$ cat src/rtl/pc_sequencer.sv
// pc_sequencer: fetch / next-PC controller for the PC register.
//
// It handshakes each fetch with instruction memory and then selects the
// next PC. The priority is halt, then ret, then call, then branchTake, then
// increment. It is the only block that may load the PC register.
//
// Optional return stack: define PC_SEQ_RET_STACK_EN to build it.
// Without that macro there is no stack. call then acts as a plain branch,
// ret is ignored, and stackErr is tied low.
//
// Ports:
//   clk, rst      clock and synchronous active-high reset
//   pc            current PC, read back from the PC register
//   pcNext        next PC value, loaded when pcEnable is high
//   pcEnable      load strobe to the PC register
//   fetchReq      fetch request to instruction memory
//   fetchAck      instruction at pc is valid this cycle
//   stall         execute is not ready; the PC is held
//   branchTake    jump to branchTarget
//   branchTarget  jump / call destination
//   call, ret     subroutine call (push pc+1) and return (pop)
//   halt, resume  enter HALT after the current instruction, and leave it
//   halted        high while in HALT
//   stackErr      sticky return-stack overflow / underflow flag
module pc_sequencer #(
  parameter int PC_WIDTH    = 9,
  parameter int STACK_DEPTH = 4
) (
  input  logic                clk,
  input  logic                rst,
  input  logic [PC_WIDTH-1:0] pc,
  output logic [PC_WIDTH-1:0] pcNext,
  output logic                pcEnable,
  output logic                fetchReq,
  input  logic                fetchAck,
  input  logic                stall,
  input  logic                branchTake,
  input  logic [PC_WIDTH-1:0] branchTarget,
  input  logic                call,
  input  logic                ret,
  input  logic                halt,
  input  logic                resume,
  output logic                halted,
  output logic                stackErr
);

  typedef enum logic [1:0] {S_IDLE, S_FETCH, S_EXEC, S_HALT} state_e;

  state_e state_q, state_d;

  // Wraps modulo 2^PC_WIDTH without any flag.
  logic [PC_WIDTH-1:0] pc_inc;
  assign pc_inc = pc + PC_WIDTH'(1);

`ifdef PC_SEQ_RET_STACK_EN
  localparam int IDX_W = $clog2(STACK_DEPTH);
  localparam int PTR_W = IDX_W + 1;  // one extra bit so the count can reach STACK_DEPTH

  logic [PC_WIDTH-1:0] stack_q [STACK_DEPTH];
  logic [PTR_W-1:0]    sp_q;       // number of valid entries
  logic                err_q;
  logic                do_push, do_pop, err_set;
  logic                stack_full, stack_empty;
  logic [IDX_W-1:0]    wr_idx, rd_idx;

  assign stack_full  = (sp_q == PTR_W'(STACK_DEPTH));
  assign stack_empty = (sp_q == '0);
  assign wr_idx      = IDX_W'(sp_q);
  assign rd_idx      = IDX_W'(sp_q - PTR_W'(1));
  assign stackErr    = err_q;
`else
  assign stackErr = 1'b0;
`endif

  // Outputs are decoded from the state and the current inputs, so pcNext
  // and pcEnable appear in the same EXEC cycle that the PC register loads.
  always_comb begin
    // NOTE: every output of this block gets a default first, so no path can leave a latch.
    state_d  = state_q;
    pcNext   = '0;
    pcEnable = 1'b0;
    fetchReq = 1'b0;
    halted   = 1'b0;
`ifdef PC_SEQ_RET_STACK_EN
    do_push  = 1'b0;
    do_pop   = 1'b0;
    err_set  = 1'b0;
`endif
    case (state_q)
      S_IDLE: state_d = S_FETCH;
      S_FETCH: begin
        fetchReq = 1'b1;
        if (fetchAck) state_d = S_EXEC;
      end
      S_EXEC: begin
        if (!stall) begin
          pcEnable = 1'b1;
          state_d  = halt ? S_HALT : S_FETCH;
          if (halt) begin
            // Halting still retires the current instruction sequentially.
            pcNext = pc_inc;
`ifdef PC_SEQ_RET_STACK_EN
          end else if (ret) begin
            if (stack_empty) begin
              pcNext  = pc_inc;
              err_set = 1'b1;
            end else begin
              pcNext = stack_q[rd_idx];
              do_pop = 1'b1;
            end
          end else if (call) begin
            // On overflow the jump is still taken; only the push is dropped.
            pcNext = branchTarget;
            if (stack_full) err_set = 1'b1;
            else            do_push = 1'b1;
          end else if (branchTake) begin
            pcNext = branchTarget;
`else
          end else if (branchTake || call) begin
            pcNext = branchTarget;
          end else if (ret) begin
            pcNext = pc_inc;
`endif
          end else begin
            pcNext = pc_inc;
          end
        end
      end
      S_HALT: begin
        halted = 1'b1;
        if (resume) state_d = S_FETCH;
      end
      default: state_d = S_IDLE;
    endcase
  end

  always_ff @(posedge clk) begin
    if (rst) state_q <= S_IDLE;
    else     state_q <= state_d;
  end

`ifdef PC_SEQ_RET_STACK_EN
  // A reset that lands in the same cycle as a push or pop wins, so the
  // stack pointer is left empty.
  always_ff @(posedge clk) begin
    if (rst) begin
      sp_q  <= '0;
      err_q <= 1'b0;
    end else begin
      if (do_push)     sp_q <= sp_q + PTR_W'(1);
      else if (do_pop) sp_q <= sp_q - PTR_W'(1);
      if (err_set)     err_q <= 1'b1;
    end
  end

  // NOTE: stack storage has no reset; the pointer alone defines which entries are valid.
  always_ff @(posedge clk) begin
    if (do_push && !rst) stack_q[wr_idx] <= pc_inc;
  end
`endif

endmodule

$ cat config.mk
export PLATFORM = ihp-sg13g2
export DESIGN_NAME = pc_sequencer
export DESIGN_NICKNAME = d
export VERILOG_FILES = /design/src/rtl/pc_sequencer.sv
export SDC_FILE = /design/constraint.sdc
export NUM_CORES = 1
export LEC_CHECK = 0
export ABC_AREA = 1
export CORE_AREA = 24 24 87 90
export CTS_BUF_LIST = sg13g2_buf_4 sg13g2_buf_8 sg13g2_buf_16
export CTS_CLUSTER_DIAMETER = 120
export DETAILED_ROUTE_END_ITERATION = 16
export DIE_AREA = 0 0 111 114
export DONT_BUFFER_PORTS = 1
export PLACE_DENSITY = 0.35
export SYNTH_ARGS = -nofsm -noshare
export SYNTH_HDL_FRONTEND = slang
export SYNTH_SLANG_ARGS = --single-unit
$ cat constraint.sdc
create_clock -name clk -period 2.9 [get_ports clk]
set_input_delay 0.58 -clock clk [delete_from_list [all_inputs] [get_ports clk]]
set_output_delay 0.58 -clock clk [all_outputs]
set_load 0.02 [all_outputs]
# [After elaboration in Yosys (flattened, before gate mapping)]
# Index checks and enable logic that the tools add are counted.
[word_totals] output_inout_bits=13 elab_cells=24 register_bits=2 inputBits=27
[classes] n_eq_ne=6 addsub=1 n_mux=13 reduce_logical=3
[ops] op="2-to-1 mux 9 bit" n=4
[ops] op="adder 9 x 1 -> 9 bit (second input constant)" n=1
[ops] op="2-to-1 mux 2 bit" n=4
[ops] op="one-hot mux 2 bit (4 select lines)" n=1
[ops] op="!= test 2 bit (second input constant)" n=3
[ops] op="equality test 2 bit (second input constant)" n=2
[ops] op="2-to-1 mux 1 bit" n=4
[ops] op="AND reduction 3 bit" n=1
[ops] op="equality test 2 x 1 -> 1 bit (second input constant)" n=1
[ops] op="zero test 2 bit" n=1
[ops] op="logical OR 1 bit" n=1

# [Depth between registers and ports, before layout]
# Gate-level depths: netlist of the first run.
[depth] word_depth=5 mapped_depth=7 ltp_nobuf=7

# [Worst setup path before layout of the first run]
# Ideal clock, no wire load.
[synth_path] path_type="input -> output" from="input port pc[2]" to="output port pcNext[8]" t_required_ns=2.320 path_slack_ns=0.971 path_buffers=0 arrival_time_ns=1.349 path_stages=7 cell_sequence="nand3_1 > nor3_2 > nand3_1 > nor2b_2 > nand2b_2 > nor2b_1 > nor2b_1"
[synth_between] elab_chain_cells=5
[synth_rtl] item="start, declared" line="31" text="input logic [PC_WIDTH-1:0] pc,"
[synth_rtl] item="adder 9 x 1 -> 9 bit *" line="53" text="assign pc_inc = pc + PC_WIDTH'(1);"
[synth_rtl] item="2-to-1 mux 9 bit" line="119" text="end else if (branchTake || call) begin"
[synth_rtl] item="2-to-1 mux 9 bit *" line="99" text="if (halt) begin"
[synth_rtl] item="2-to-1 mux 9 bit *" line="96" text="if (!stall) begin"
[synth_rtl] item="2-to-1 mux 9 bit *" line="89" text="case (state_q)"
[synth_rtl] item="end, declared" line="32" text="output logic [PC_WIDTH-1:0] pcNext,"
# Mark *: on every way between the ends. The rest lies on a longest branch, timed or not.

# [Worst setup path in the final report of the first run]
# Ends and elaborated chain as after synthesis.

==> Implementation_results.wiki, run 1 <==
{| class="wikitable"
! Metric !! Value
|-
| Die area || 0.0127 mm²
|-
| Syn-to-layout area delta || 8.49%
|-
| Final worst setup slack || 0.835 ns
|-
| Final Setup Violations || 0
|-
| Most used cells in the layout excluding fill and tap cells || sg13g2_inv_1, sg13g2_a21oi_1, sg13g2_o21ai_1, sg13g2_nor2_1, sg13g2_nand2_1
|-
| Iteration count of the initial detailed-routing pass || 2
|-
| Tightest Pin Transition || 0.275 ns
|-
| Number of fill cells || 291
|-
| Flip-flop count of the largest register, all copies and words added || 2
|-
| Overall fraction of global-route tracks in use || 2.49%
|-
| Pins over their fanout limit || 0
|-
| Flip-flop and latch count after synthesis || 2
|-
| Y dimension of the die || 114 µm
|-
| Final WL || 2.21 mm
|-
| Tightest slew margin relative to the limit || 89.0%
|-
| Drt via density || 5.68
|-
| Drc violations || 0
|-
| Number of hold-slack violations in the final timing report || 0
|-
| Peak ir drop on the vdd network || 1.14 mV
|-
| Worst hold slack after final layout || 0.335 ns
|-
| Initial antenna violation count || 0
|-
| Final critical path time including I/O delays and setup || 2.07 ns
|-
| Initial drt markers || 13
|-
| Area of the core || 0.00380 mm²
|-
| IO Count || 40
|-
| Dpl ws || 0.809 ns
|-
| Antenna Cells || 0
|-
| Critical Path Source Type || input port
|-
| CTS buffer count || 3
|-
| DR vias || 415
|-
| Post-CTS Setup Bufs || 0
|-
| Tcrit/Tclk final || 71.2%
|-
| Fraction of layout cells with a size suffix above 1 || 9.59%
|-
| Remaining antenna violation count || 0
|-
| Clock transition at path regs || 0.02 ns
|-
| Sequential share of the synthesized area || 14.3%
|-
| Maximum net fanout on the critical path || 4
|-
| Placement Rows || 16
|-
| Setup repair after global routing missed its margin || false
|-
| Overall power of the completed layout || 0.000127 W
|-
| Number of instances resized during post-cts repair || 0
|-
| Mean cell area of the mapped netlist || 10.1 µm²
|-
| Worst setup EP type || output port
|-
| Cell Pwr Density || 171 mW/mm²
|-
| Fraction of synthesized cell area taken by the top area cell type || 14.3%
|-
| H-tree depth || 1
|-
| Maximum root-to-sink buffer count || 2
|-
| Tap cell count || 0
|-
| Avg WL per Cell || 30.3 µm
|-
| Clock insertion delay at the later pin of the skew report || 0.15 ns
|-
| Largest registers || state_q: 2 flops
|-
| Yosys synthesis warning count || 1
|-
| Hold_buf cts || 0
|-
| Finished Layout Cells || 73
|-
| Hpwl dp || 2.00 mm
|-
| Worst setup skew after layout || 0.000478 ns
|-
| Initial standard-cell utilization of the core || 18.0%
|-
| CTS Sinks || 2
|-
| Number of nets at the end of the flow || 102
|-
| Top area cells in the synthesized netlist || sg13g2_dfrbpq_1, sg13g2_a21oi_1, sg13g2_o21ai_1
|-
| Synthesized netlist cell count || 68
|-
| Clock tree from TritonCTS || done
|-
| Leading cell type in the layout, fill and taps excluded || sg13g2_inv_1
|-
| Post-synthesis cell area || 684 µm²
|-
| Count of distinct cell types in the synthesized netlist || 20
|-
| Top register by number of flip-flops || state_q
|-
| Max-cap violations || 0
|-
| Worst setup path category || in -> out
|-
| TNS Setup || 0 ns
|-
| Vias in the first global route || 437
|-
| Leakage power || 190 nW
|-
| Peak Freq || 484 MHz
|-
| Outcome || completed
|-
| Class of the tightest hold or removal check || reg -> reg
|-
| Cell count after placement || 70
|-
| Global-route wire length before repair || 3.17 mm
|-
| Routability Congestion || 0.555
|-
| Horizontal extent of the die || 111 µm
|-
| Port Buf Inserts || 0
|-
| CTS Root Buffer Type || sg13g2_buf_4
|-
| Final Max Tran Viols || 0
|-
| Data required, critical path || 2.32 ns
|-
| Cell taking the most area after synthesis || sg13g2_dfrbpq_1
|-
| Sum of overflow across all layers after global routing || 0
|-
| CP arrival || 1.49 ns
|-
| Largest net degree at the start of global routing || 9
|}
[path summary, 6_finish.rpt]
path / start / cells after the start / endpoint / slack (ns)
max reg2reg: state_q[0] / 4 / state_q[1] / 1.99
max: pc[2] / 7 / pcNext[8] / 0.83
min reg2reg: state_q[0] / 2 / state_q[0] / 0.33
min: state_q[0] / 2 / state_q[0] / 0.33
[power breakdown]
part / switching [W] / internal (W)
clock network: 0.0000104 / 0.0000374
logic: 0.0000231 / 0.0000105
registers: 0.00000282 / 0.0000427
[routing by layer]
layer | wire length [µm] | global-route usage [%]
Metal5 | 0 | 0
Metal4 | 0 | 0
Metal2 | 1080 | 5.48
Metal3 | 1140 | 4.58
[worst max-delay path: stages]
cell	delay (ns)
sg13g2_nand3_1	0.15
sg13g2_nor3_2	0.17
sg13g2_nand3_1	0.20
sg13g2_nor2b_2	0.08
sg13g2_nand2b_2	0.05
sg13g2_nor2b_1	0.07
sg13g2_nor2b_1	0.18
[final cells by class]
cell class	count	area, µm²	share of cell area, %
Multi-Input combinational cell	51	497	67.0
Sequential cell	2	98.0	13.2
Inverter	11	59.9	8.07
Timing Repair Buffer	3	21.8	2.93
Tie cell	3	21.8	2.93
Clock buffer	3	43.5	5.87
[stage by stage]
stage	utilization (%)	area, µm²
final	19.5	742
after global routing	19.5	742
after CTS	19.5	742
after detailed placement	18.4	699
after global placement	18.4	699
after floorplan	-	691
[cell usage after synthesis, drive strengths merged]
cell type	count
nand2b	2
a21oi	10
o21ai	10
xnor2	3
nand3	4
xor2	1
tielo	1
nor3	2
dfrbpq	2
nor2b	4
a221oi	1
nor2	6
tiehi	1
nand2	6
a21o	1
nand4	1
inv	11
buf	2
[kinds of logic after synthesis]
family                 share of synthesized area, %
AO/OA/AOI/OAI                                  30.5
flip-flops                                     14.3
XOR/XNOR                                       8.49
buffers and inverters                          10.9
other                                          2.12
AND/OR/NAND/NOR                                33.7
Note: power is estimated with default switching activity, not from simulation.
==> run 2, diff against run 1 <==
PLACE_DENSITY = 0.36   (was 0.35)
clock period = 1.7 ns   (was 2.9 ns; I/O delays follow)
==> run 2 against run 1 <==
Net effect: final area is 0.98% higher; sequential share of layout area is 0.13 points lower; largest power group unchanged; largest cell class unchanged; critical path type unchanged; setup slack worse by 0.65 ns; critical endpoint unchanged; clock-buffer cell count stayed put; combinational power is 74% higher.
==> Implementation_results.wiki, run 2 (synthesized netlist as in run 1, its figures left out) <==
{| class="wikitable"
! Metric !! Value
|-
| Drt via density || 5.74
|-
| Worst path cell trace || nand3_1 -> nor3_2 -> nand3_1 -> nor2b_2 -> nand2b_2 -> nor2b_1 -> nor2b_1
|-
| IO Count || 40
|-
| Worst setup EP type || output port
|-
| Peak ir drop on the vdd network || 1.35 mV
|-
| Combined buffer and inverter count along the critical path || 0
|-
| DR top layer || Metal4
|-
| Slowest CP cell || sg13g2_nand3_1
|-
| Sum of Metal3 wire segment lengths after detailed routing || 1.22 mm
|-
| Avg WL per Cell || 31.4 µm
|-
| Initial antenna violation count || 0
|-
| Worst Reg-to-Reg Cells || 4
|-
| Setup repair after global routing missed its margin || false
|-
| Antenna Cells || 0
|-
| Most used cells in the layout excluding fill and tap cells || sg13g2_inv_1, sg13g2_a21oi_1, sg13g2_o21ai_1, sg13g2_nor2_1, sg13g2_nand2_1
|-
| Peak Freq || 659 MHz
|-
| Class of the tightest hold or removal check || in -> reg
|-
| Placement Rows || 16
|-
| Flip-flop count of the largest register, all copies and words added || 2
|-
| Tightest Pin Transition || 0.289 ns
|-
| Critical Path Source Type || input port
|-
| Routability Congestion || 0.568
|-
| Worst-case register-to-register setup slack || 0.78 ns
|-
| Final critical path time including I/O delays and setup || 1.52 ns
|-
| Tap cell count || 0
|-
| Top register by number of flip-flops || state_q
|-
| Tcrit/Tclk final || 89.3%
|-
| Endpoint, Worst Hold || state_q[0]
|-
| Clock power frac || 37.2%
|-
| Leakage power || 189 nW
|-
| Data required, critical path || 1.36 ns
|-
| Routed length on Metal2 || 1.09 mm
|-
| Final Max Tran Viols || 0
|-
| Worst setup path category || in -> out
|-
| Number of instances resized during post-cts repair || 0
|-
| Wire length on Metal4 || 8 µm
|-
| CTS buffer count || 3
|-
| CTS Sinks || 2
|-
| Dpl ws || 0.153 ns
|-
| Area of the core || 0.00380 mm²
|-
| Largest net degree at the start of global routing || 9
|-
| Final worst setup slack || 0.182 ns
|-
| Port Buf Inserts || 0
|-
| Initial drt markers || 41
|-
| Number of nets at the end of the flow || 103
|-
| Portion of total power attributed to sequential cells || 35.8%
|-
| Post-CTS Setup Bufs || 0
|-
| Hold Startpoint || rst
|-
| Global-route wire length before repair || 3.33 mm
|-
| Largest registers || state_q: 2 flops
|-
| Clock insertion delay at the later pin of the skew report || 0.15 ns
|-
| Endpoint of the worst-slack reg-to-reg timing path || state_q[1]
|-
| Cell depth of the worst min-delay path || 1
|-
| Relative contribution of combinational cells to total power || 27.0%
|-
| Y dimension of the die || 114 µm
|-
| TNS Setup || 0 ns
|-
| H-tree depth || 1
|-
| CP arrival || 1.18 ns
|-
| Maximum root-to-sink buffer count || 2
|-
| Clock tree from TritonCTS || done
|-
| Switching power of the nets || 0.0000620 W
|-
| Category of cells accounting for the largest share of critical-path delay || simple AND/OR/NAND/NOR gates
|-
| Net switching share of the total power || 28.6%
|-
| Number of hold-slack violations in the final timing report || 0
|-
| CTS Root Buffer Type || sg13g2_buf_4
|-
| Design internal power || 0.000155 W
|-
| Fraction of layout cells with a size suffix above 1 || 9.46%
|-
| Remaining antenna violation count || 0
|-
| Sum of overflow across all layers after global routing || 0
|-
| Syn-to-layout area delta || 9.55%
|-
| Initial standard-cell utilization of the core || 18.0%
|-
| Hpwl dp || 2.13 mm
|-
| Outcome || completed
|-
| Final Setup Violations || 0
|-
| Maximum net fanout on the critical path || 4
|-
| Leading cell type in the layout, fill and taps excluded || sg13g2_inv_1
|-
| Vias in the first global route || 440
|-
| Clock transition at path regs || 0.02 ns
|-
| Worst setup skew after layout || 0.00142 ns
|-
| Startpoint of the worst-slack reg-to-reg timing path || state_q[0]
|-
| Die area || 0.0127 mm²
|-
| Cell Pwr Density || 290 mW/mm²
|-
| Drc violations || 0
|-
| Tightest slew margin relative to the limit || 88.5%
|-
| Overall fraction of global-route tracks in use || 2.58%
|-
| Iteration count of the initial detailed-routing pass || 4
|-
| Hold_buf cts || 0
|-
| Final WL || 2.32 mm
|-
| Crit-path max cell delay || 0.19 ns
|-
| Max-cap violations || 0
|-
| DR vias || 425
|-
| Pins over their fanout limit || 0
|-
| Horizontal extent of the die || 111 µm
|}
run 2: worst max path at each step:
stage / end / cells after the start / startpoint / slack, ns
6_report: pcNext[8] / 7 / pc[2] / 0.18
5_1_grt: pcNext[8] / 7 / pc[2] / 0.06
4_1_cts: pcNext[8] / 7 / pc[2] / 0.15
3_5_place_dp: pcNext[8] / 7 / pc[2] / 0.15
3_3_place_gp: pcNext[8] / 7 / pc[2] / 0.16
2_1_floorplan: pcNext[8] / 7 / pc[2] / 0.25
run 2: worst register-to-register path, delay by kind of cell, from the launching register on:
kind	cells	stage delay, ns
flops	1	0.21
buf+inv	1	0.07
compound gates	1	0.14
simple gates	2	0.35
run 2: layout make-up:
class | count | area (µm²)
Inverter | 11 | 59.9
Fill cell | 298 | 3050
Tie cell | 3 | 21.8
Clock buffer | 3 | 43.5
Sequential cell | 2 | 98.0
Multi-Input combinational cell | 51 | 497
Timing Repair Buffer | 4 | 29.0
run 2: per-stage QoR:
stage	util (%)	hold slack (ns)	cell area (µm²)	power, W	std cells
floorplan	-	0.305	691	0.000125	69
global placement	18.6	0.341	706	0.000136	71
detailed placement	18.6	0.340	706	0.000137	71
CTS	19.7	0.246	749	0.000219	74
global route	19.7	0.249	749	0.000231	74
finish	19.7	0.246	749	0.000217	74
run 2: power by group through the flow:
| stage | clock (W) | combinational [W] | sequential, W |
|---|---|---|---|
| final | 0.0000808 | 0.0000585 | 0.0000777 |
| after global routing | 0.0000859 | 0.0000667 | 0.0000784 |
| after floorplan | 0 | 0.0000480 | 0.0000771 |
| after detailed placement | 0 | 0.0000589 | 0.0000782 |
| after global placement | 0 | 0.0000577 | 0.0000783 |
| after CTS | 0.0000818 | 0.0000591 | 0.0000778 |
run 2: layer usage:
metal   global-route usage (%)  vias up
Metal2                    5.78      189
Metal4                       0        0
Metal5                       0        -
Metal3                    4.66        2
Metal1                       -      234
